Note: the PDK is modified. The flow below ran on IHP SG13G2 with a modified .lib file, in which the cells' delays, pin capacitances and power were randomly rescaled. The results are therefore not those of the original IHP SG13G2. The other PDK files (.lef, .gds, wire RC) are unchanged.

File: src/rtl/risc_pkg.sv
// Shared pipeline definitions: register-file geometry, counter width,
// hazard-controller state encodings and a saturating increment helper.
package risc_pkg;

    localparam int REG_ADDR_W = 5;
    localparam int CNT_W      = 16;

    // Register 0 is hard-wired to zero, so writes to it never create a hazard.
    localparam logic [REG_ADDR_W-1:0] REG_ZERO = '0;

    typedef enum logic [1:0] {
        ST_RUN   = 2'd0,
        ST_STALL = 2'd1,
        ST_FLUSH = 2'd2
    } state_t;

    // Increment that sticks at all-ones instead of wrapping.
    function automatic logic [CNT_W-1:0] sat_inc(input logic [CNT_W-1:0] v);
        return (&v) ? v : v + 1'b1;
    endfunction

endpackage

File: src/rtl/hazard_cmp.sv
// One forwarding-less hazard detector: does an in-flight writer target a
// register the DOF instruction is about to read?
module hazard_cmp
    import risc_pkg::*;
(
    input  logic                  rw,
    input  logic [REG_ADDR_W-1:0] da,
    input  logic [REG_ADDR_W-1:0] aa,
    input  logic [REG_ADDR_W-1:0] ba,
    input  logic                  a_used,
    input  logic                  b_used,
    output logic                  hit
);

    logic match_a;
    logic match_b;

    assign match_a = a_used & (da == aa);
    assign match_b = b_used & (da == ba);
    assign hit     = rw & (da != REG_ZERO) & (match_a | match_b);

endmodule

File: src/rtl/hazard_ctrl.sv
// Pipeline hazard controller: stalls IF/DOF on RAW hazards against EX/WB,
// flushes on taken branches, and counts stall cycles and accepted flushes.
module hazard_ctrl
    import risc_pkg::*;
(
    input  logic                  clock,
    input  logic                  reset,
    input  logic [REG_ADDR_W-1:0] aa_dof,
    input  logic [REG_ADDR_W-1:0] ba_dof,
    input  logic                  a_used,
    input  logic                  b_used,
    input  logic                  rw_ex,
    input  logic [REG_ADDR_W-1:0] da_ex,
    input  logic                  rw_wb,
    input  logic [REG_ADDR_W-1:0] da_wb,
    input  logic                  br_taken,
    output logic                  pc_en,
    output logic                  dof_en,
    output logic                  dof_bubble,
    output logic                  if_flush,
    output logic [1:0]            state,
    output logic [CNT_W-1:0]      stall_cnt,
    output logic [CNT_W-1:0]      flush_cnt
);

    state_t state_q;
    state_t state_d;
    logic   hazard_ex;
    logic   hazard_wb;
    logic   hazard;
    logic   stall_ev;
    logic   flush_ev;

    hazard_cmp u_cmp_ex (
        .rw     (rw_ex),
        .da     (da_ex),
        .aa     (aa_dof),
        .ba     (ba_dof),
        .a_used (a_used),
        .b_used (b_used),
        .hit    (hazard_ex)
    );

    hazard_cmp u_cmp_wb (
        .rw     (rw_wb),
        .da     (da_wb),
        .aa     (aa_dof),
        .ba     (ba_dof),
        .a_used (a_used),
        .b_used (b_used),
        .hit    (hazard_wb)
    );

    assign hazard = hazard_ex | hazard_wb;
    assign state  = state_q;

    // Next-state and output decode; branch beats hazard, FLUSH always returns to RUN.
    always_comb begin
        pc_en      = 1'b1;
        dof_en     = 1'b1;
        dof_bubble = 1'b0;
        if_flush   = 1'b0;
        stall_ev   = 1'b0;
        flush_ev   = 1'b0;
        state_d    = ST_RUN;
        case (state_q)
            ST_RUN, ST_STALL: begin
                if (br_taken) begin
                    dof_bubble = 1'b1;
                    if_flush   = 1'b1;
                    flush_ev   = 1'b1;
                    state_d    = ST_FLUSH;
                end else if (hazard) begin
                    pc_en      = 1'b0;
                    dof_en     = 1'b0;
                    dof_bubble = 1'b1;
                    stall_ev   = 1'b1;
                    state_d    = ST_STALL;
                end
            end
            // FLUSH and the unused encoding both run freely and head back to RUN.
            default: state_d = ST_RUN;
        endcase
        // Reset holds the front end frozen with NOPs in flight, whatever the inputs.
        if (!reset) begin
            pc_en      = 1'b0;
            dof_en     = 1'b0;
            dof_bubble = 1'b1;
            if_flush   = 1'b1;
            stall_ev   = 1'b0;
            flush_ev   = 1'b0;
        end
    end

    // State register and saturating event counters.
    always_ff @(posedge clock or negedge reset) begin
        if (!reset) begin
            state_q   <= ST_RUN;
            stall_cnt <= '0;
            flush_cnt <= '0;
        end else begin
            state_q <= state_d;
            if (stall_ev) stall_cnt <= sat_inc(stall_cnt);
            if (flush_ev) flush_cnt <= sat_inc(flush_cnt);
        end
    end

endmodule

File: config.mk
export PLATFORM = ihp-sg13g2
export DESIGN_NAME = hazard_ctrl
export DESIGN_NICKNAME = d
export VERILOG_FILES = /design/src/rtl/risc_pkg.sv /design/src/rtl/hazard_cmp.sv /design/src/rtl/hazard_ctrl.sv
export SDC_FILE = /design/constraint.sdc
export NUM_CORES = 1
export LEC_CHECK = 0
export BUFFER_PORTS_ARGS = -buffer_cell sg13g2_buf_4
export CORE_ASPECT_RATIO = 0.8
export CORE_MARGIN = 20
export CORE_UTILIZATION = 40
export CTS_BUF_LIST = sg13g2_buf_2 sg13g2_buf_4 sg13g2_buf_8
export DETAILED_ROUTE_END_ITERATION = 6
export GPL_TIMING_DRIVEN = 0
export LIB_FILES = /design/modified/sg13g2_stdcell_typ_1p20V_25C.lib
export PLACE_DENSITY = 0.66
export SLEW_MARGIN = 0
export SYNTH_ARGS = -nofsm -noshare
export SYNTH_HDL_FRONTEND = slang
export SYNTH_SLANG_ARGS = --single-unit
File: constraint.sdc
create_clock -name clock -period 1.98 [get_ports clock]
set_clock_uncertainty 0.1 [all_clocks]
set_input_delay 0.495 -clock clock [delete_from_list [all_inputs] [get_ports clock]]
set_output_delay 0.495 -clock clock [all_outputs]
set_load 0.01 [all_outputs]
File: ihp-sg13g2_excerpts/config.mk
# Some lines of ihp-sg13g2/config.mk
# The design's config.mk overrides what is set with ?=.
export DONT_USE_CELLS += \
sg13g2_lgcp_1 \
sg13g2_sighold \
sg13g2_slgcp_1 \
sg13g2_dfrbp_2
export MIN_ROUTING_LAYER    ?= Metal2
export MAX_ROUTING_LAYER    ?= Metal5
File: ihp-sg13g2_excerpts/tech.lef
# Some lines of ihp-sg13g2/lef/sg13g2_tech.lef
LAYER Metal2
  TYPE ROUTING ;
  DIRECTION VERTICAL ;
  PITCH 0.48 ;
  WIDTH 0.20 ;
END Metal2
LAYER Metal3
  TYPE ROUTING ;
  DIRECTION HORIZONTAL ;
  PITCH 0.42 ;
  WIDTH 0.20 ;
END Metal3
LAYER Metal4
  TYPE ROUTING ;
  DIRECTION VERTICAL ;
  PITCH 0.48 ;
  WIDTH 0.20 ;
END Metal4
LAYER Metal5
  TYPE ROUTING ;
  DIRECTION HORIZONTAL ;
  PITCH 0.42 ;
  WIDTH 0.20 ;
END Metal5
# Some lines of ihp-sg13g2/lef/sg13g2_stdcell.lef
SITE CoreSite
  CLASS CORE ;
  SIZE 0.48 BY 3.78 ;
END CoreSite
File: ihp-sg13g2_excerpts/setRC.tcl
# Some lines of ihp-sg13g2/setRC.tcl
# Resistance in kohm and capacitance in pF, per um of wire. Final timing uses extracted values instead.
set_layer_rc -layer Metal2 -resistance 2.53519E-03 -capacitance 1.69121E-04
set_layer_rc -layer Metal3 -resistance 1.54329E-03 -capacitance 1.82832E-04
set_layer_rc -layer Metal4 -resistance 6.31424E-04 -capacitance 1.66454E-04
set_layer_rc -layer Metal5 -resistance 6.84051E-04 -capacitance 8.57431E-05
set_wire_rc -signal -resistance 2.07259E-03 -capacitance 1.73072E-04
set_wire_rc -clock -resistance 2.48603E-03 -capacitance 1.44812E-04
File: ihp-sg13g2_excerpts/modified/cells.lib
/* Modified .lib (not the original IHP SG13G2 values) */
/* Excerpt of the modified library that the flow read. Cells: for some kinds of gate, the type with
   the most instances after synthesis of run 1. Some cells of the worst setup path after layout of
   run 1 are included. Delay tables are given for some arcs of that path, cut to the rows and
   columns near its slews and loads. Where several tables fit an arc's edges, the slowest sets its
   delay; tables that set no delay on this path are left out. The other tables are samples, cut to
   their first index points. Other cells, attributes and tables are omitted. */
/* /design/modified/sg13g2_stdcell_typ_1p20V_25C.lib (modified) */
library (sg13g2_stdcell_typ_1p20V_25C) {
  delay_model : table_lookup;
  capacitive_load_unit (1,pf);
  leakage_power_unit : "1pW";
  time_unit : "1ns";
  voltage_unit : "1V";
  nom_voltage : 1.2;
  power_lut_template (POWER_7x7ds1) {
    variable_1 : input_transition_time;
    variable_2 : total_output_net_capacitance;
  }
  lu_table_template (TIMING_DELAY_7x7ds1) {
    variable_1 : input_net_transition;
    variable_2 : total_output_net_capacitance;
  }
  power_lut_template (passive_POWER_7x1ds1) {
    variable_1 : input_transition_time;
  }
  cell (sg13g2_a21oi_1) {
    area : 9.072;
    cell_leakage_power : 234.678;
    pin (Y) {
      direction : "output";
      function : "!((A1*A2)+B1)";
    }
    pin (A1) {
      direction : "input";
      capacitance : 0.00283308;
    }
    pin (A2) {
      direction : "input";
      capacitance : 0.00286652;
    }
    pin (B1) {
      direction : "input";
      capacitance : 0.00270559;
    }
  }
  cell (sg13g2_a21oi_2) {
    area : 14.5152;
    pin (Y) {
      direction : "output";
      function : "!((A1*A2)+B1)";
      timing () {
        related_pin : "A2";
        timing_sense : negative_unate;
        timing_type : combinational;
        cell_rise (TIMING_DELAY_7x7ds1) {
          index_1 ("0.0186, 0.0966");
          index_2 ("0.001, 0.0468");
          values ( \
            "0.055075, 0.200581", \
            "0.0848325, 0.236364" \
          );
        }
      }
    }
    pin (A1) {
      direction : "input";
      capacitance : 0.00546426;
    }
    pin (A2) {
      direction : "input";
      capacitance : 0.00571546;
    }
    pin (B1) {
      direction : "input";
      capacitance : 0.0053017;
    }
  }
  cell (sg13g2_and4_1) {
    area : 14.5152;
    cell_leakage_power : 223.306;
    pin (X) {
      direction : "output";
      function : "(A*B*C*D)";
      timing () {
        related_pin : "A";
        timing_sense : positive_unate;
        timing_type : combinational;
        cell_rise (TIMING_DELAY_7x7ds1) {
          index_1 ("0.0186, 0.0966, 0.174");
          index_2 ("0.001, 0.0234");
          values ( \
            "0.0750968, 0.129789", \
            "0.0949476, 0.150093", \
            "0.11116, 0.166911" \
          );
        }
      }
    }
    pin (A) {
      direction : "input";
      capacitance : 0.002038;
    }
    pin (B) {
      direction : "input";
      capacitance : 0.00214638;
    }
    pin (C) {
      direction : "input";
      capacitance : 0.00214242;
    }
    pin (D) {
      direction : "input";
      capacitance : 0.00214927;
    }
  }
  cell (sg13g2_buf_1) {
    area : 7.2576;
    cell_leakage_power : 174.301;
    pin (X) {
      direction : "output";
      function : "A";
    }
    pin (A) {
      direction : "input";
      capacitance : 0.00237656;
    }
  }
  cell (sg13g2_buf_4) {
    area : 14.5152;
    pin (X) {
      direction : "output";
      function : "A";
      timing () {
        related_pin : "A";
        timing_sense : positive_unate;
        timing_type : combinational;
        cell_fall (TIMING_DELAY_7x7ds1) {
          index_1 ("0.0186, 0.0966");
          index_2 ("0.001, 0.0936, 0.156");
          values ( \
            "0.057449, 0.116514, 0.149094", \
            "0.0918575, 0.151851, 0.184575" \
          );
        }
      }
    }
    pin (A) {
      direction : "input";
      capacitance : 0.00388726;
    }
  }
  cell (sg13g2_dfrbpq_1) {
    area : 48.9888;
    cell_leakage_power : 597.304;
    pin (Q) {
      direction : "output";
      function : "IQ";
      timing () {
        related_pin : "CLK";
        timing_sense : non_unate;
        timing_type : rising_edge;
        cell_rise (TIMING_DELAY_7x7ds1) {
          index_1 ("0.0186, 0.0966");
          index_2 ("0.001, 0.0234, 0.039");
          values ( \
            "0.115671, 0.163951, 0.196005", \
            "0.143473, 0.192179, 0.224319" \
          );
        }
      }
    }
    pin (CLK) {
      direction : "input";
      capacitance : 0.00249271;
      internal_power () {
        rise_power (passive_POWER_7x1ds1) {
          index_1 ("0.0186, 0.0966, 0.174");
          values ( \
            "0.00817463, 0.00788877, 0.00790831" \
          );
        }
      }
    }
    pin (D) {
      direction : "input";
      capacitance : 0.00127766;
    }
    pin (RESET_B) {
      direction : "input";
      capacitance : 0.00457799;
    }
    ff (IQ,IQN) {
      clear : "RESET_B'";
      clocked_on : "CLK";
      next_state : "D";
    }
  }
  cell (sg13g2_inv_1) {
    area : 5.4432;
    cell_leakage_power : 78.754;
    pin (Y) {
      direction : "output";
      function : "!(A)";
      timing () {
        related_pin : "A";
        timing_sense : negative_unate;
        timing_type : combinational;
        cell_rise (TIMING_DELAY_7x7ds1) {
          index_1 ("0.0186, 0.0966");
          index_2 ("0.001, 0.0234");
          values ( \
            "0.013984, 0.0577299", \
            "0.0270867, 0.0866177" \
          );
        }
      }
    }
    pin (A) {
      direction : "input";
      capacitance : 0.00237998;
    }
  }
  cell (sg13g2_mux2_1) {
    area : 18.144;
    cell_leakage_power : 537.019;
    pin (X) {
      direction : "output";
      function : "(!S*A0)+(S*A1)";
      timing () {
        related_pin : "A0";
        timing_sense : positive_unate;
        timing_type : combinational;
        cell_rise (TIMING_DELAY_7x7ds1) {
          index_1 ("0.0186, 0.0966");
          index_2 ("0.001, 0.0234");
          values ( \
            "0.0847611, 0.160528", \
            "0.122863, 0.198986" \
          );
        }
      }
    }
    pin (A0) {
      direction : "input";
      capacitance : 0.00264152;
    }
    pin (A1) {
      direction : "input";
      capacitance : 0.00274038;
    }
    pin (S) {
      direction : "input";
      capacitance : 0.00479779;
    }
  }
  cell (sg13g2_nand3_1) {
    area : 9.072;
    cell_leakage_power : 88.9285;
    pin (Y) {
      direction : "output";
      function : "!(A*B*C)";
      timing () {
        related_pin : "B";
        timing_sense : negative_unate;
        timing_type : combinational;
        cell_fall (TIMING_DELAY_7x7ds1) {
          index_1 ("0.0186, 0.0966");
          index_2 ("0.001, 0.0234, 0.039");
          values ( \
            "0.0597126, 0.21128, 0.315441", \
            "0.088817, 0.249833, 0.354519" \
          );
        }
      }
      internal_power () {
        related_pin : "C";
        rise_power (POWER_7x7ds1) {
          index_1 ("0.0186, 0.0966, 0.174");
          index_2 ("0.001, 0.0234, 0.039");
          values ( \
            "0.00162986, 0.00163812, 0.00161066", \
            "0.00148273, 0.00156418, 0.00156016", \
            "0.00152423, 0.00152509, 0.00154712" \
          );
        }
      }
    }
    pin (A) {
      direction : "input";
      capacitance : 0.0024478;
    }
    pin (B) {
      direction : "input";
      capacitance : 0.00255807;
    }
    pin (C) {
      direction : "input";
      capacitance : 0.00253229;
    }
  }
  cell (sg13g2_nor2_1) {
    area : 7.2576;
    cell_leakage_power : 174.139;
    pin (Y) {
      direction : "output";
      function : "!(A+B)";
    }
    pin (A) {
      direction : "input";
      capacitance : 0.00301027;
    }
    pin (B) {
      direction : "input";
      capacitance : 0.00288987;
    }
  }
  cell (sg13g2_nor2_2) {
    area : 10.8864;
    pin (Y) {
      direction : "output";
      function : "!(A+B)";
      timing () {
        related_pin : "A";
        timing_sense : negative_unate;
        timing_type : combinational;
        cell_fall (TIMING_DELAY_7x7ds1) {
          index_1 ("0.0186, 0.0966");
          index_2 ("0.001, 0.0234");
          values ( \
            "0.013714, 0.0294738", \
            "0.0283561, 0.0533403" \
          );
        }
      }
    }
    pin (A) {
      direction : "input";
      capacitance : 0.00574529;
    }
    pin (B) {
      direction : "input";
      capacitance : 0.00554828;
    }
  }
  cell (sg13g2_o21ai_1) {
    area : 9.072;
    cell_leakage_power : 163.366;
    pin (Y) {
      direction : "output";
      function : "!((A1+A2)*B1)";
      timing () {
        related_pin : "A1";
        timing_sense : negative_unate;
        timing_type : combinational;
        cell_rise (TIMING_DELAY_7x7ds1) {
          index_1 ("0.0186, 0.0966");
          index_2 ("0.001, 0.0234, 0.039");
          values ( \
            "0.0454522, 0.152066, 0.225069", \
            "0.0648368, 0.174102, 0.247297" \
          );
        }
      }
    }
    pin (A1) {
      direction : "input";
      capacitance : 0.00357384;
    }
    pin (A2) {
      direction : "input";
      capacitance : 0.00354104;
    }
    pin (B1) {
      direction : "input";
      capacitance : 0.00340221;
    }
  }
  cell (sg13g2_or4_1) {
    area : 14.5152;
    cell_leakage_power : 150.172;
    pin (X) {
      direction : "output";
      function : "(A+B+C+D)";
      timing () {
        related_pin : "A";
        timing_sense : positive_unate;
        timing_type : combinational;
        cell_rise (TIMING_DELAY_7x7ds1) {
          index_1 ("0.0186, 0.0966, 0.174");
          index_2 ("0.001, 0.0234");
          values ( \
            "0.0520135, 0.105637", \
            "0.0851851, 0.138691", \
            "0.108107, 0.162564" \
          );
        }
      }
    }
    pin (A) {
      direction : "input";
      capacitance : 0.00258785;
    }
    pin (B) {
      direction : "input";
      capacitance : 0.00249715;
    }
    pin (C) {
      direction : "input";
      capacitance : 0.00246439;
    }
    pin (D) {
      direction : "input";
      capacitance : 0.00238229;
    }
  }
  cell (sg13g2_xnor2_1) {
    area : 14.5152;
    cell_leakage_power : 432.383;
    pin (Y) {
      direction : "output";
      function : "!(A^B)";
      internal_power () {
        related_pin : "B";
        rise_power (POWER_7x7ds1) {
          index_1 ("0.0186, 0.0966");
          index_2 ("0.001, 0.0234, 0.039");
          values ( \
            "0.00453416, 0.00451531, 0.00441244", \
            "0.00434196, 0.00443182, 0.00440998" \
          );
        }
      }
    }
    pin (A) {
      direction : "input";
      capacitance : 0.00652128;
    }
    pin (B) {
      direction : "input";
      capacitance : 0.00590244;
    }
  }
  cell (sg13g2_xor2_1) {
    area : 14.5152;
    pin (X) {
      direction : "output";
      function : "(A^B)";
      timing () {
        related_pin : "B";
        timing_sense : positive_unate;
        timing_type : combinational;
        when : "!A";
        cell_fall (TIMING_DELAY_7x7ds1) {
          index_1 ("0.0186, 0.0966");
          index_2 ("0.001, 0.0234, 0.039");
          values ( \
            "0.0582944, 0.102151, 0.127488", \
            "0.0807682, 0.125664, 0.151219" \
          );
        }
      }
    }
    pin (A) {
      direction : "input";
      capacitance : 0.00666451;
    }
    pin (B) {
      direction : "input";
      capacitance : 0.00595731;
    }
  }
}
(results with the modified .lib)
# [Cells and area after synthesis of run 1, for the excerpt's cell types]
[synth_cells_by_type] lib_cell="dfrbpq_1" count=34 total_area_um2=1665.6
[synth_cells_by_type] lib_cell="xnor2_1" count=26 total_area_um2=377.4
[synth_cells_by_type] lib_cell="xor2_1" count=20 total_area_um2=290.3
[synth_cells_by_type] lib_cell="nand3_1" count=18 total_area_um2=163.3
[synth_cells_by_type] lib_cell="and4_1" count=8 total_area_um2=116.1
[synth_cells_by_type] lib_cell="nor2_1" count=6 total_area_um2=43.5
[synth_cells_by_type] lib_cell="inv_1" count=5 total_area_um2=27.2
[synth_cells_by_type] lib_cell="a21oi_1" count=4 total_area_um2=36.3
[synth_cells_by_type] lib_cell="o21ai_1" count=4 total_area_um2=36.3
[synth_cells_by_type] lib_cell="or4_1" count=2 total_area_um2=29.0
[synth_cells_by_type] lib_cell="buf_1" count=2 total_area_um2=14.5
[synth_cells_by_type] lib_cell="mux2_1" count=1 total_area_um2=18.1
[synth_cells_by_type] lib_cell="a21oi_2" count=1 total_area_um2=14.5
[synth_cells_by_type] lib_cell="buf_4" count=1 total_area_um2=14.5
[synth_cells_by_type] lib_cell="other types (12)" count=46 total_area_um2=489.9
[synth_cells_by_type] lib_cell="total" count=178 total_area_um2=3336.7

# [Cell delays on the worst setup path of the routed design of run 1]
# With extracted wires. A load is pins plus wire; the timer also models wire resistance, so a delay can differ from the table's value at that load.
[layout_path_start] path_type="input to output" port_arrival_ns=0.4950
[layout_arcs] lib_cell="buf_4" arc="A -> X" edges="fall -> fall" input_wire_delay_ns=0.0001 in_slew_ns=0.0002 fanout=2 load_pF=0.0136 arc_delay_ns=0.0573 t_out_ns=0.5524
[layout_arcs] lib_cell="xor2_1" arc="B -> X" edges="fall -> fall" input_wire_delay_ns=0.0000 in_slew_ns=0.0224 fanout=1 load_pF=0.0076 arc_delay_ns=0.0722 t_out_ns=0.6246
[layout_arcs] lib_cell="nor4_2" arc="A -> Y" edges="fall -> rise" input_wire_delay_ns=0.0001 in_slew_ns=0.0452 fanout=1 load_pF=0.0105 arc_delay_ns=0.1025 t_out_ns=0.7272
[layout_arcs] lib_cell="nand3_1" arc="B -> Y" edges="rise -> fall" input_wire_delay_ns=0.0002 in_slew_ns=0.0848 fanout=1 load_pF=0.0036 arc_delay_ns=0.1032 t_out_ns=0.8306
[layout_arcs] lib_cell="a21o_1" arc="A2 -> X" edges="fall -> fall" input_wire_delay_ns=0.0000 in_slew_ns=0.0676 fanout=2 load_pF=0.0117 arc_delay_ns=0.1633 t_out_ns=0.9939
[layout_arcs] lib_cell="a21oi_2" arc="A2 -> Y" edges="fall -> rise" input_wire_delay_ns=0.0002 in_slew_ns=0.0562 fanout=2 load_pF=0.0177 arc_delay_ns=0.1233 t_out_ns=1.1174
[layout_arcs] lib_cell="buf_8" arc="A -> X" edges="rise -> rise" input_wire_delay_ns=0.0002 in_slew_ns=0.1046 fanout=3 load_pF=0.0322 arc_delay_ns=0.0998 t_out_ns=1.2175
[layout_arcs] lib_cell="buf_16" arc="A -> X" edges="rise -> rise" input_wire_delay_ns=0.0005 in_slew_ns=0.0297 fanout=7 load_pF=0.0308 arc_delay_ns=0.0618 t_out_ns=1.2798
[layout_arcs] lib_cell="nor2_2" arc="A -> Y" edges="rise -> fall" input_wire_delay_ns=0.0007 in_slew_ns=0.0202 fanout=2 load_pF=0.0079 arc_delay_ns=0.0189 t_out_ns=1.2993
[layout_arcs] lib_cell="buf_2" arc="A -> X" edges="fall -> fall" input_wire_delay_ns=0.0000 in_slew_ns=0.0134 fanout=1 load_pF=0.0097 arc_delay_ns=0.0647 t_out_ns=1.3641
[layout_arcs] lib_cell="buf_8" arc="A -> X" edges="fall -> fall" input_wire_delay_ns=0.0001 in_slew_ns=0.0251 fanout=1 load_pF=0.0127 arc_delay_ns=0.0646 t_out_ns=1.4288
[layout_path_end] arrival_time_ns=1.4290 required_time_ns=1.3850 slack_ns=-0.0440

(results with the modified .lib)
==> results.md, run 1 <==
* Crit end category: output pin
* Crit start category: input pin
* Psw at 293 µW
* Site row count at 20
* Slew margin rel. at 90.2%
* Number of vias per cell at 5.59
* IO Port Bufs at 64
* Flops & latches, synth at 34
* Area after DPL at 4340 µm²
* Critical path class: input pin to output pin
* Post-Layout Inst Area at 4760 µm²
* WP data required at 1.38 ns
* Detailed-route DRC error count at 0
* Non-Filler Instances at 282
* Clk pin slew, worst setup/hold paths at 0.04 ns
* Yosys warnings at 1
* Largest net degree at the start of global routing at 9
* Int Power at 992 µW
* Vias in the first global route at 1,740
* First-pass GRT wire length at 11,500 µm
* Hold Buf Count CTS at 0
* Tmin final at 2.02 ns
* Core region area at 7690 µm²
* DRT iter0 DRCs at 68
* Root buf cell: buf_4
* Mapped Cells at 178
* PD cells at 270 nW/µm²
* Worst hold path type: flip-flop to flip-flop
* Post-Syn Area at 3340 µm²
* Sink Count at 34
* Status: complete, but fails checks
* Crit Path Max Fanout at 7
* Clk pwr share at 25.2%
* GPL Wtd Cong at 0.511
* Die area at 17,300 µm²
* Mean post-synth cell area at 18.7 µm²
* Fin worst setup slack at -0.0439 ns
* Peak supply drop at 1.76 mV
* Area delta synth->final at 42.7%
* Antenna diode count at 0
* Max-fanout violation count at 0
* Sequential area share after synthesis at 49.9%
* Failing checks: negative setup slack
* DP Wirelength at 5760 µm
* Max-slew violation count at 0
* Initial antenna violation count at 0
* CTS Buffer Depth at 2
* Die Ht at 122 µm
* Routed WL at 7380 µm
* Wire length per cell after detailed routing at 26.2 µm
* Fin. Hold Viols at 0
* ANT nets after route at 0
* Worst path arrival time at 1.43 ns
* Grt ovf at 0
* Maximum clock rate at 494 MHz
* Ports at 65
* RSZ-0062 raised after global routing: yes
* Yosys top cell area share at 49.9%
* Initial Util at 43.4%
* Final setup viols at 1
* Nets@finish at 305
* Fraction of layout cells with a size suffix above 1 at 32.3%
* Total GRT Usage at 6.14%
* Synth area leaders: dfrbpq_1 50%, xnor2_1 11%, xor2_1 8.7%
* Slew @ Worst Pin at 0.245 ns
* Maxcap violations at 0
* Clock H-tree levels at 3
* DR pass1 iterations at 4
* CTS tree: built
* Flop pwr share at 60.9%
* Setup Slack @ Placement at -0.311 ns
* Die W at 142 µm
* Comb power frac at 13.9%
* TritonCTS Buffers at 9
* Worst-Skew Late Latency at 0.20 ns
* Via count at 1,576
* Syn_nets at 205
* Lkg Pwr at 338 nW
* Post-synth top flop: dfrbpq_1
* Placed cell count at 252
* TAP cells at 0
* Unique cell type count in the Yosys netlist at 26
* Period utilisation layout at 102%
* Yosys top cell by area: dfrbpq_1
* Switching share of power at 22.8%
-- final timing paths --
kind / startpoint / endpoint / slack [ns] / cells after the start
worst min register to register: flush_cnt[10] / flush_cnt[10] / 0.11 / 1
worst min-delay path: flush_cnt[10] / flush_cnt[10] / 0.11 / 1
worst max register to register: state[1] / stall_cnt[1] / 0.39 / 17
max in group asynchronous: reset / stall_cnt[0] / 1.05 / 3
worst max-delay path: aa_dof[4] / pc_en / -0.04 / 11
min in group asynchronous: reset / flush_cnt[6] / 0.48 / 2
-- metrics by stage --
step	total power [mW]	util, %	hold WS (ns)	setup TNS (ns)
detailed placement	0.963	56.4	0.106	-0.567
global placement	0.957	55.4	0.104	-0.180
global route	1.35	61.9	0.125	-0.202
finish	1.28	61.9	0.113	-0.0439
CTS	1.30	60.6	0.115	-0.0202
floorplan	0.836	-	0.103	0
-- synthesized netlist by cell type (all sizes together) (3+ instances only) --
| cell | number |
|---|---|
| and2 | 8 |
| nor2 | 6 |
| buf | 4 |
| o21ai | 4 |
| nand4 | 9 |
| xor2 | 20 |
| nor4 | 4 |
| and3 | 3 |
| and4 | 8 |
| inv | 5 |
| dfrbpq | 34 |
| nor2b | 4 |
| xnor2 | 26 |
| nand2b | 3 |
| a21oi | 5 |
| nand3 | 18 |
| nand2 | 9 |
-- layer usage --
layer	vias up	share of wire, %	global-route usage, %	wire length [µm]
Metal1	850	-	-	-
Metal2	705	55	15.1	4030
Metal3	21	44	10.1	3270
Metal4	0	0.99	0	73
Metal5	-	0	0	0
-- timing repair --
item                       in CTS  in global routing
setup endpoints to repair       2                  3
pin swaps                      10                  8
setup buffers                  17                  4
hold endpoints to repair        0                  0
gates resized for setup         7                 14
-- power groups by stage --
stage | logic [mW] | clock network, mW | registers, mW
3_5_place_dp | 0.172 | 0 | 0.791
4_1_cts | 0.176 | 0.336 | 0.784
3_3_place_gp | 0.170 | 0 | 0.788
6_report | 0.179 | 0.324 | 0.783
5_1_grt | 0.196 | 0.366 | 0.791
2_1_floorplan | 0.0455 | 0 | 0.790
-- worst max-delay path: stages --
cell     delay [ns]
buf_4          0.06
xor2_1         0.07
nor4_2         0.10
nand3_1        0.10
a21o_1         0.16
a21oi_2        0.12
buf_8          0.10
buf_16         0.06
nor2_2         0.02
buf_2          0.06
buf_8          0.06
-- sequential cells by signal, indices dropped and copies added, names as in the netlist --
| name | count |
|---|---|
| state | 2 |
| flush_cnt | 16 |
| stall_cnt | 16 |
-- cell type report --
| cell class | instances | area, µm² |
|---|---|---|
| inverters | 5 | 27.2 |
| multi-input cells | 135 | 1590 |
| repair buffers | 90 | 1260 |
| clock buffers | 15 | 185 |
| plain buffers | 3 | 30.8 |
| flip-flops and latches | 34 | 1670 |
| fillers | 394 | 2930 |
-- logic make-up after synthesis --
| family | after synthesis | synth area share (%) |
|---|---|---|
| AO/OA/AOI/OAI | 11 | 3.37 |
| XOR/XNOR | 46 | 20.0 |
| buffers and inverters | 9 | 2.39 |
| flip-flops | 34 | 49.9 |
| multiplexers | 1 | 0.544 |
| AND/OR/NAND/NOR | 77 | 23.8 |
-- placed cells by master, fill, tap and decap left out, types with 2 or more instances in the layout --
cell type / instances
buf_4: 70
dfrbpq_1: 34
xnor2_1: 26
buf_1: 22
xor2_1: 20
nand3_1: 18
buf_2: 10
nand2_1: 9
nand4_1: 9
and4_1: 8
and2_1: 8
inv_1: 5
nor2_1: 5
nor2b_1: 4
o21ai_1: 4
a21oi_1: 4
nor4_2: 3
nand2b_1: 3
and3_1: 3
buf_16: 3
buf_8: 3
or4_1: 2
a21o_1: 2
or2_1: 2
Power figures use the tool's default switching activity.
==> inputs of run 2 (changes only) <==
==> constraint.sdc (replaced) <==
create_clock -name clock -period 2.15 [get_ports clock]
set_clock_uncertainty 0.1 [all_clocks]
set_input_delay 0.5375 -clock clock [delete_from_list [all_inputs] [get_ports clock]]
set_output_delay 0.5375 -clock clock [all_outputs]
set_load 0.01 [all_outputs]
(results with the modified .lib)
==> results.md, run 2 (synthesis gave the netlist of run 1 again) <==
* Root buf cell: buf_4
* TritonCTS Buffers at 9 (unchanged)
* Peak supply drop at 1.70 mV (-3.5%)
* Largest net degree at the start of global routing at 9 (unchanged)
* Vias in the first global route at 1,748 (+0.46%)
* GPL Wtd Cong at 0.511 (unchanged)
* Max-fanout violation count at 0 (unchanged)
* Placed cell count at 252 (unchanged)
* Initial antenna violation count at 0 (unchanged)
* Sink Count at 34 (unchanged)
* Clk pin slew, worst setup/hold paths at 0.04 ns (about the same)
* TAP cells at 0 (unchanged)
* Fin. Hold Viols at 0 (unchanged)
* CTS tree: built
* Worst path arrival time at 1.41 ns (-0.02 ns)
* RSZ-0062 raised after global routing: no
* Grt ovf at 0 (unchanged)
* Slew margin rel. at 90.0% (-0.17 points)
* Most common cell after layout, fill and taps aside: buf_4
* ANT nets after route at 0 (unchanged)
* Crit path buf inv count at 4 (-1)
* Lkg Pwr at 344 nW (+1.5%)
* Routed WL at 7240 µm (-2.0%)
* DRT iter0 DRCs at 67 (-1.5%)
* Maximum clock rate at 488 MHz
* Non-Filler Instances at 279 (-1.1%)
* Total GRT Usage at 6.20% (+0.054 points)
* Slew @ Worst Pin at 0.250 ns (+0.00418 ns)
* Area after DPL at 4340 µm² (unchanged)
* IO Port Bufs at 64 (unchanged)
* DP Wirelength at 5760 µm (unchanged)
* Crit Path Max Fanout at 8 (+1)
* Site row count at 20 (unchanged)
* Clock H-tree levels at 3 (unchanged)
* Most frequent CP cell: buf_4
* Number of vias per cell at 5.61 (+0.43%)
* Worst hold path type: flip-flop to flip-flop
* Die Ht at 122 µm (unchanged)
* Fraction of layout cells with a size suffix above 1 at 31.2% (-1.1 points)
* Period utilisation layout at 95.4%
* Crit-path cells: buf_4 -> xor2_1 -> nor4_2 -> nand3_1 -> a21o_1 -> a21oi_2 -> buf_8 -> buf_16 -> nor2_1 -> buf_4
* Via count at 1,566 (-0.63%)
* Tmin final at 2.05 ns
* DR pass1 iterations at 4 (unchanged)
* Max-slew violation count at 0 (unchanged)
* Area delta synth->final at 39.4%
* Crit start category: input pin
* Crit end category: output pin
* Wire length per cell after detailed routing at 25.9 µm (-0.92%)
* Worst-Skew Late Latency at 0.20 ns (about the same)
* Die W at 142 µm (unchanged)
* Slowest stage delay, CP at 0.16 ns (about the same)
* Maxcap violations at 0 (unchanged)
* Critical Path Slowest Stage Cell: a21o_1
* Status: finished clean
* First-pass GRT wire length at 11,500 µm (+0.57%)
* CP delay by family, top: buffers and inverters
* Nets@finish at 302 (-0.98%)
* Antenna diode count at 0 (unchanged)
* Post-Layout Inst Area at 4650 µm² (-2.3%)
* Core region area at 7690 µm² (unchanged)
* WP data required at 1.51 ns (+0.13 ns)
* Final setup viols at 0 (-1)
* Ports at 65 (unchanged)
* CTS Buffer Depth at 2 (unchanged)
* Detailed-route DRC error count at 0 (unchanged)
* Most frequent cells in the layout: 74 x buf_4, 34 x dfrbpq_1, 26 x xnor2_1
* Hold Buf Count CTS at 0 (unchanged)
* PD cells at 254 nW/µm² (-6.0%)
* Critical path class: input pin to output pin
* # fillers at 400 (+1.5%)
* Initial Util at 43.4% (unchanged)
* Die area at 17,300 µm² (unchanged)
-- run 2: changes by cell type in the layout (fill, tap and decap cells not counted) --
cell,change
buf_16,-2
buf_4,+4
nor2_2,-1
buf_8,-2
buf_2,-3
nor2_1,+1
-- run 2: per-stage QoR --
step / hold slack, ns / power, mW / utilization (%) / worst slack (ns) / setup TNS [ns]
finish: 0.113 / 1.18 / 60.4 / 0.0998 / 0
global route: 0.125 / 1.24 / 60.4 / 0.0209 / 0
CTS: 0.115 / 1.19 / 60.9 / -0.00764 / -0.00764
detailed placement: 0.106 / 0.887 / 56.4 / -0.226 / -0.397
global placement: 0.104 / 0.882 / 55.4 / -0.0331 / -0.0331
floorplan: 0.103 / 0.769 / - / 0.230 / 0
-- run 2: layer usage --
layer | routed length, µm | part of all wire [%] | global-route usage (%) | up-vias
Metal3 | 3300 | 46 | 10.3 | 16
Metal5 | 0 | 0 | 0 | -
Metal1 | - | - | - | 849
Metal2 | 3880 | 54 | 15.1 | 701
Metal4 | 52 | 0.72 | 0 | 0
-- run 2: what timing repair did --
| action | 4_1_cts | 5_1_grt |
|---|---|---|
| endpoints found under the setup margin | 2 | 3 |
| setup buffers | 18 | 2 |
| pin swaps | 6 | 6 |
| resized for setup | 6 | 5 |
| gates cloned | 0 | 0 |
-- run 2: worst paths after layout --
path / start / end / slack (ns) / cells past startpoint
min in group asynchronous: reset / flush_cnt[6] / 0.52 / 2
max in group asynchronous: reset / stall_cnt[0] / 1.17 / 3
min: flush_cnt[10] / flush_cnt[10] / 0.11 / 1
max: da_ex[4] / dof_en / 0.1 / 10
min reg2reg: flush_cnt[10] / flush_cnt[10] / 0.11 / 1
max reg2reg: state[1] / stall_cnt[1] / 0.59 / 17
-- run 2: layout make-up --
type                            count  area, µm²  share of cell area, %
Sequential cell                    34       1670                   35.8
Multi-Input combinational cell    135       1590                   34.2
Timing Repair Buffer               88       1160                   24.9
Clock buffer                       15        185                   3.98
Inverter                            5       27.2                  0.585
Buffer                              2       21.8                  0.468
-- run 2: power by group --
group / switching (mW) / total [mW] / internal [mW]
logic: 0.0769 / 0.158 / 0.0807
registers: 0.0422 / 0.721 / 0.678
clock network: 0.152 / 0.301 / 0.149
total: 0.271 / 1.18 / 0.908
==> inputs of run 3 (changes only) <==
--- a/config.mk
+++ b/config.mk
@@ -13,7 +13,7 @@
 export DETAILED_ROUTE_END_ITERATION = 6
 export GPL_TIMING_DRIVEN = 0
 export LIB_FILES = /design/modified/sg13g2_stdcell_typ_1p20V_25C.lib
-export PLACE_DENSITY = 0.66
+export PLACE_DENSITY = 0.65
 export SLEW_MARGIN = 0
 export SYNTH_ARGS = -nofsm -noshare
 export SYNTH_HDL_FRONTEND = slang
(results with the modified .lib)
==> results.md, run 3 (synthesis gave the netlist of run 1 again) <==
* Worst hold path type: flip-flop to flip-flop
* Die area at 17,300 µm² (unchanged)
* Area after DPL at 4330 µm² (-0.17%)
* Maxcap violations at 0 (unchanged)
* Routed WL at 7150 µm (-1.2%)
* Total GRT Usage at 6.06% (-0.14 points)
* Initial antenna violation count at 0 (unchanged)
* Root buf cell: buf_4
* Crit start category: input pin
* DP Wirelength at 5860 µm (+1.7%)
* Reg2Reg Setup Slack at 0.66 ns (+0.07 ns)
* Wl on Metal2 at 3820 µm (-1.5%)
* CTS tree: built
* Die Ht at 122 µm (unchanged)
* Core region area at 7690 µm² (unchanged)
* Critical path class: input pin to output pin
* CTS Buffer Depth at 2 (unchanged)
* Fin. Hold Viols at 0 (unchanged)
* Crit Path Max Fanout at 8 (unchanged)
* WL Metal4 at 36 µm (-31%)
* PD cells at 253 nW/µm² (-0.27%)
* Hold Buf Count CTS at 0 (unchanged)
* ANT nets after route at 0 (unchanged)
* Clk pin slew, worst setup/hold paths at 0.03 ns (about the same)
* Period utilisation layout at 96.2% (+0.84 points)
* Metal3 routed WL at 3290 µm (-0.42%)
* Hold path depth at 1 (unchanged)
* Worst-Skew Late Latency at 0.20 ns (about the same)
* Worst path arrival time at 1.43 ns (+0.02 ns)
* Most common cell after layout, fill and taps aside: buf_4
* RSZ-0062 raised after global routing: no
* Number of vias per cell at 5.56 (-0.89%)
* Non-Filler Instances at 277 (-0.72%)
* Placed cell count at 251 (-0.40%)
* Lkg Pwr at 344 nW (about the same)
* TAP cells at 0 (unchanged)
* Peak supply drop at 2.70 mV (+59%)
* Final setup viols at 0 (unchanged)
* R2r worst-path depth at 16 (-1)
* Site row count at 20 (unchanged)
* Max-fanout violation count at 0 (unchanged)
* Largest net degree at the start of global routing at 9 (unchanged)
* Setup Slack @ Placement at -0.218 ns (+0.00792 ns)
* IO Port Bufs at 64 (unchanged)
* DRT iter0 DRCs at 39 (-42%)
* Initial Util at 43.4% (unchanged)
* WP data required at 1.51 ns (about the same)
* Most frequent cells in the layout: 74 x buf_4, 34 x dfrbpq_1, 26 x xnor2_1
* Fraction of layout cells with a size suffix above 1 at 31.4% (+0.23 points)
* Ports at 65 (unchanged)
* Tmin final at 2.07 ns (+0.0181 ns)
* DR pass1 iterations at 4 (unchanged)
* Fin worst setup slack at 0.0818 ns (-0.0181 ns)
* Clock H-tree levels at 3 (unchanged)
* GPL Wtd Cong at 0.494 (-3.3%)
* Die W at 142 µm (unchanged)
* Slew @ Worst Pin at 0.224 ns (-0.0257 ns)
* Max-slew violation count at 0 (unchanged)
* Antenna diode count at 0 (unchanged)
* Sink Count at 34 (unchanged)
* Post-Layout Inst Area at 4640 µm² (-0.31%)
* TritonCTS Buffers at 9 (unchanged)
* Grt ovf at 0 (unchanged)
* Hold Slack at 0.113 ns (+0.000404 ns)
* Maximum clock rate at 484 MHz (-0.87%)
* Vias in the first global route at 1,749 (+0.057%)
* Nets@finish at 300 (-0.66%)
* Fin util at 60.3% (-0.19 points)
* Slew margin rel. at 91.1% (+1.0 points)
* Wire length per cell after detailed routing at 25.8 µm (-0.48%)
* Area delta synth->final at 38.9%
* Detailed-route DRC error count at 0 (unchanged)
* Status: finished clean
* First-pass GRT wire length at 11,300 µm (-2.3%)
* Crit end category: output pin
* Via count at 1,541 (-1.6%)
## run 3: changes by cell type in the layout (fill, tap and decap cells not counted)
| cell | delta |
|---|---|
| buf_1 | -2 |
## run 3: path summary, 6_finish.rpt
path	startpoint	to
hold / removal	flush_cnt[10]	flush_cnt[10]
setup / recovery	da_ex[0]	pc_en
max in group asynchronous	reset	flush_cnt[11]
hold reg to reg	flush_cnt[10]	flush_cnt[10]
setup reg to reg	state[1]	stall_cnt[9]
min in group asynchronous	reset	stall_cnt[8]
## run 3: repair_timing
action                     4_1_cts  5_1_grt
resized for setup                6        5
pin swaps                        5        8
hold endpoints to repair         0        0
setup endpoints to repair        2        3
setup buffers                   16        2
## run 3: worst max-delay path, stage by stage
cell and delay [ns]:
buf_4 0.06, xor2_1 0.08, nor4_2 0.09, nand3_1 0.09, a21o_1 0.16, a21oi_2 0.11, buf_8 0.10, buf_16 0.06
nor2_1 0.02, buf_1 0.06, buf_4 0.07
## run 3: through the flow
step           power, mW  setup TNS (ns)
4_1_cts             1.18               0
5_1_grt             1.22               0
2_1_floorplan      0.769               0
3_5_place_dp       0.883          -0.379
3_3_place_gp       0.880         -0.0467
6_report            1.17               0
## run 3: final cells by class
type,count,area (µm²)
plain buffers,3,29.0
clock buffers,15,185
fillers,411,3060
inverters,5,27.2
multi-input cells,135,1590
flip-flops and latches,34,1670
repair buffers,85,1140
## run 3: power by group
part	switching [mW]	internal (mW)	total [mW]
Combinational	0.0748	0.0805	0.155
Sequential	0.0425	0.679	0.721
Clock	0.148	0.148	0.296
## run 3: metal layers
metal	vias up	global-route usage, %	share of wire (%)
Metal4	0	0	0.50
Metal3	12	9.64	46
Metal2	690	15.3	53
Metal5	-	0	0
Metal1	839	-	-
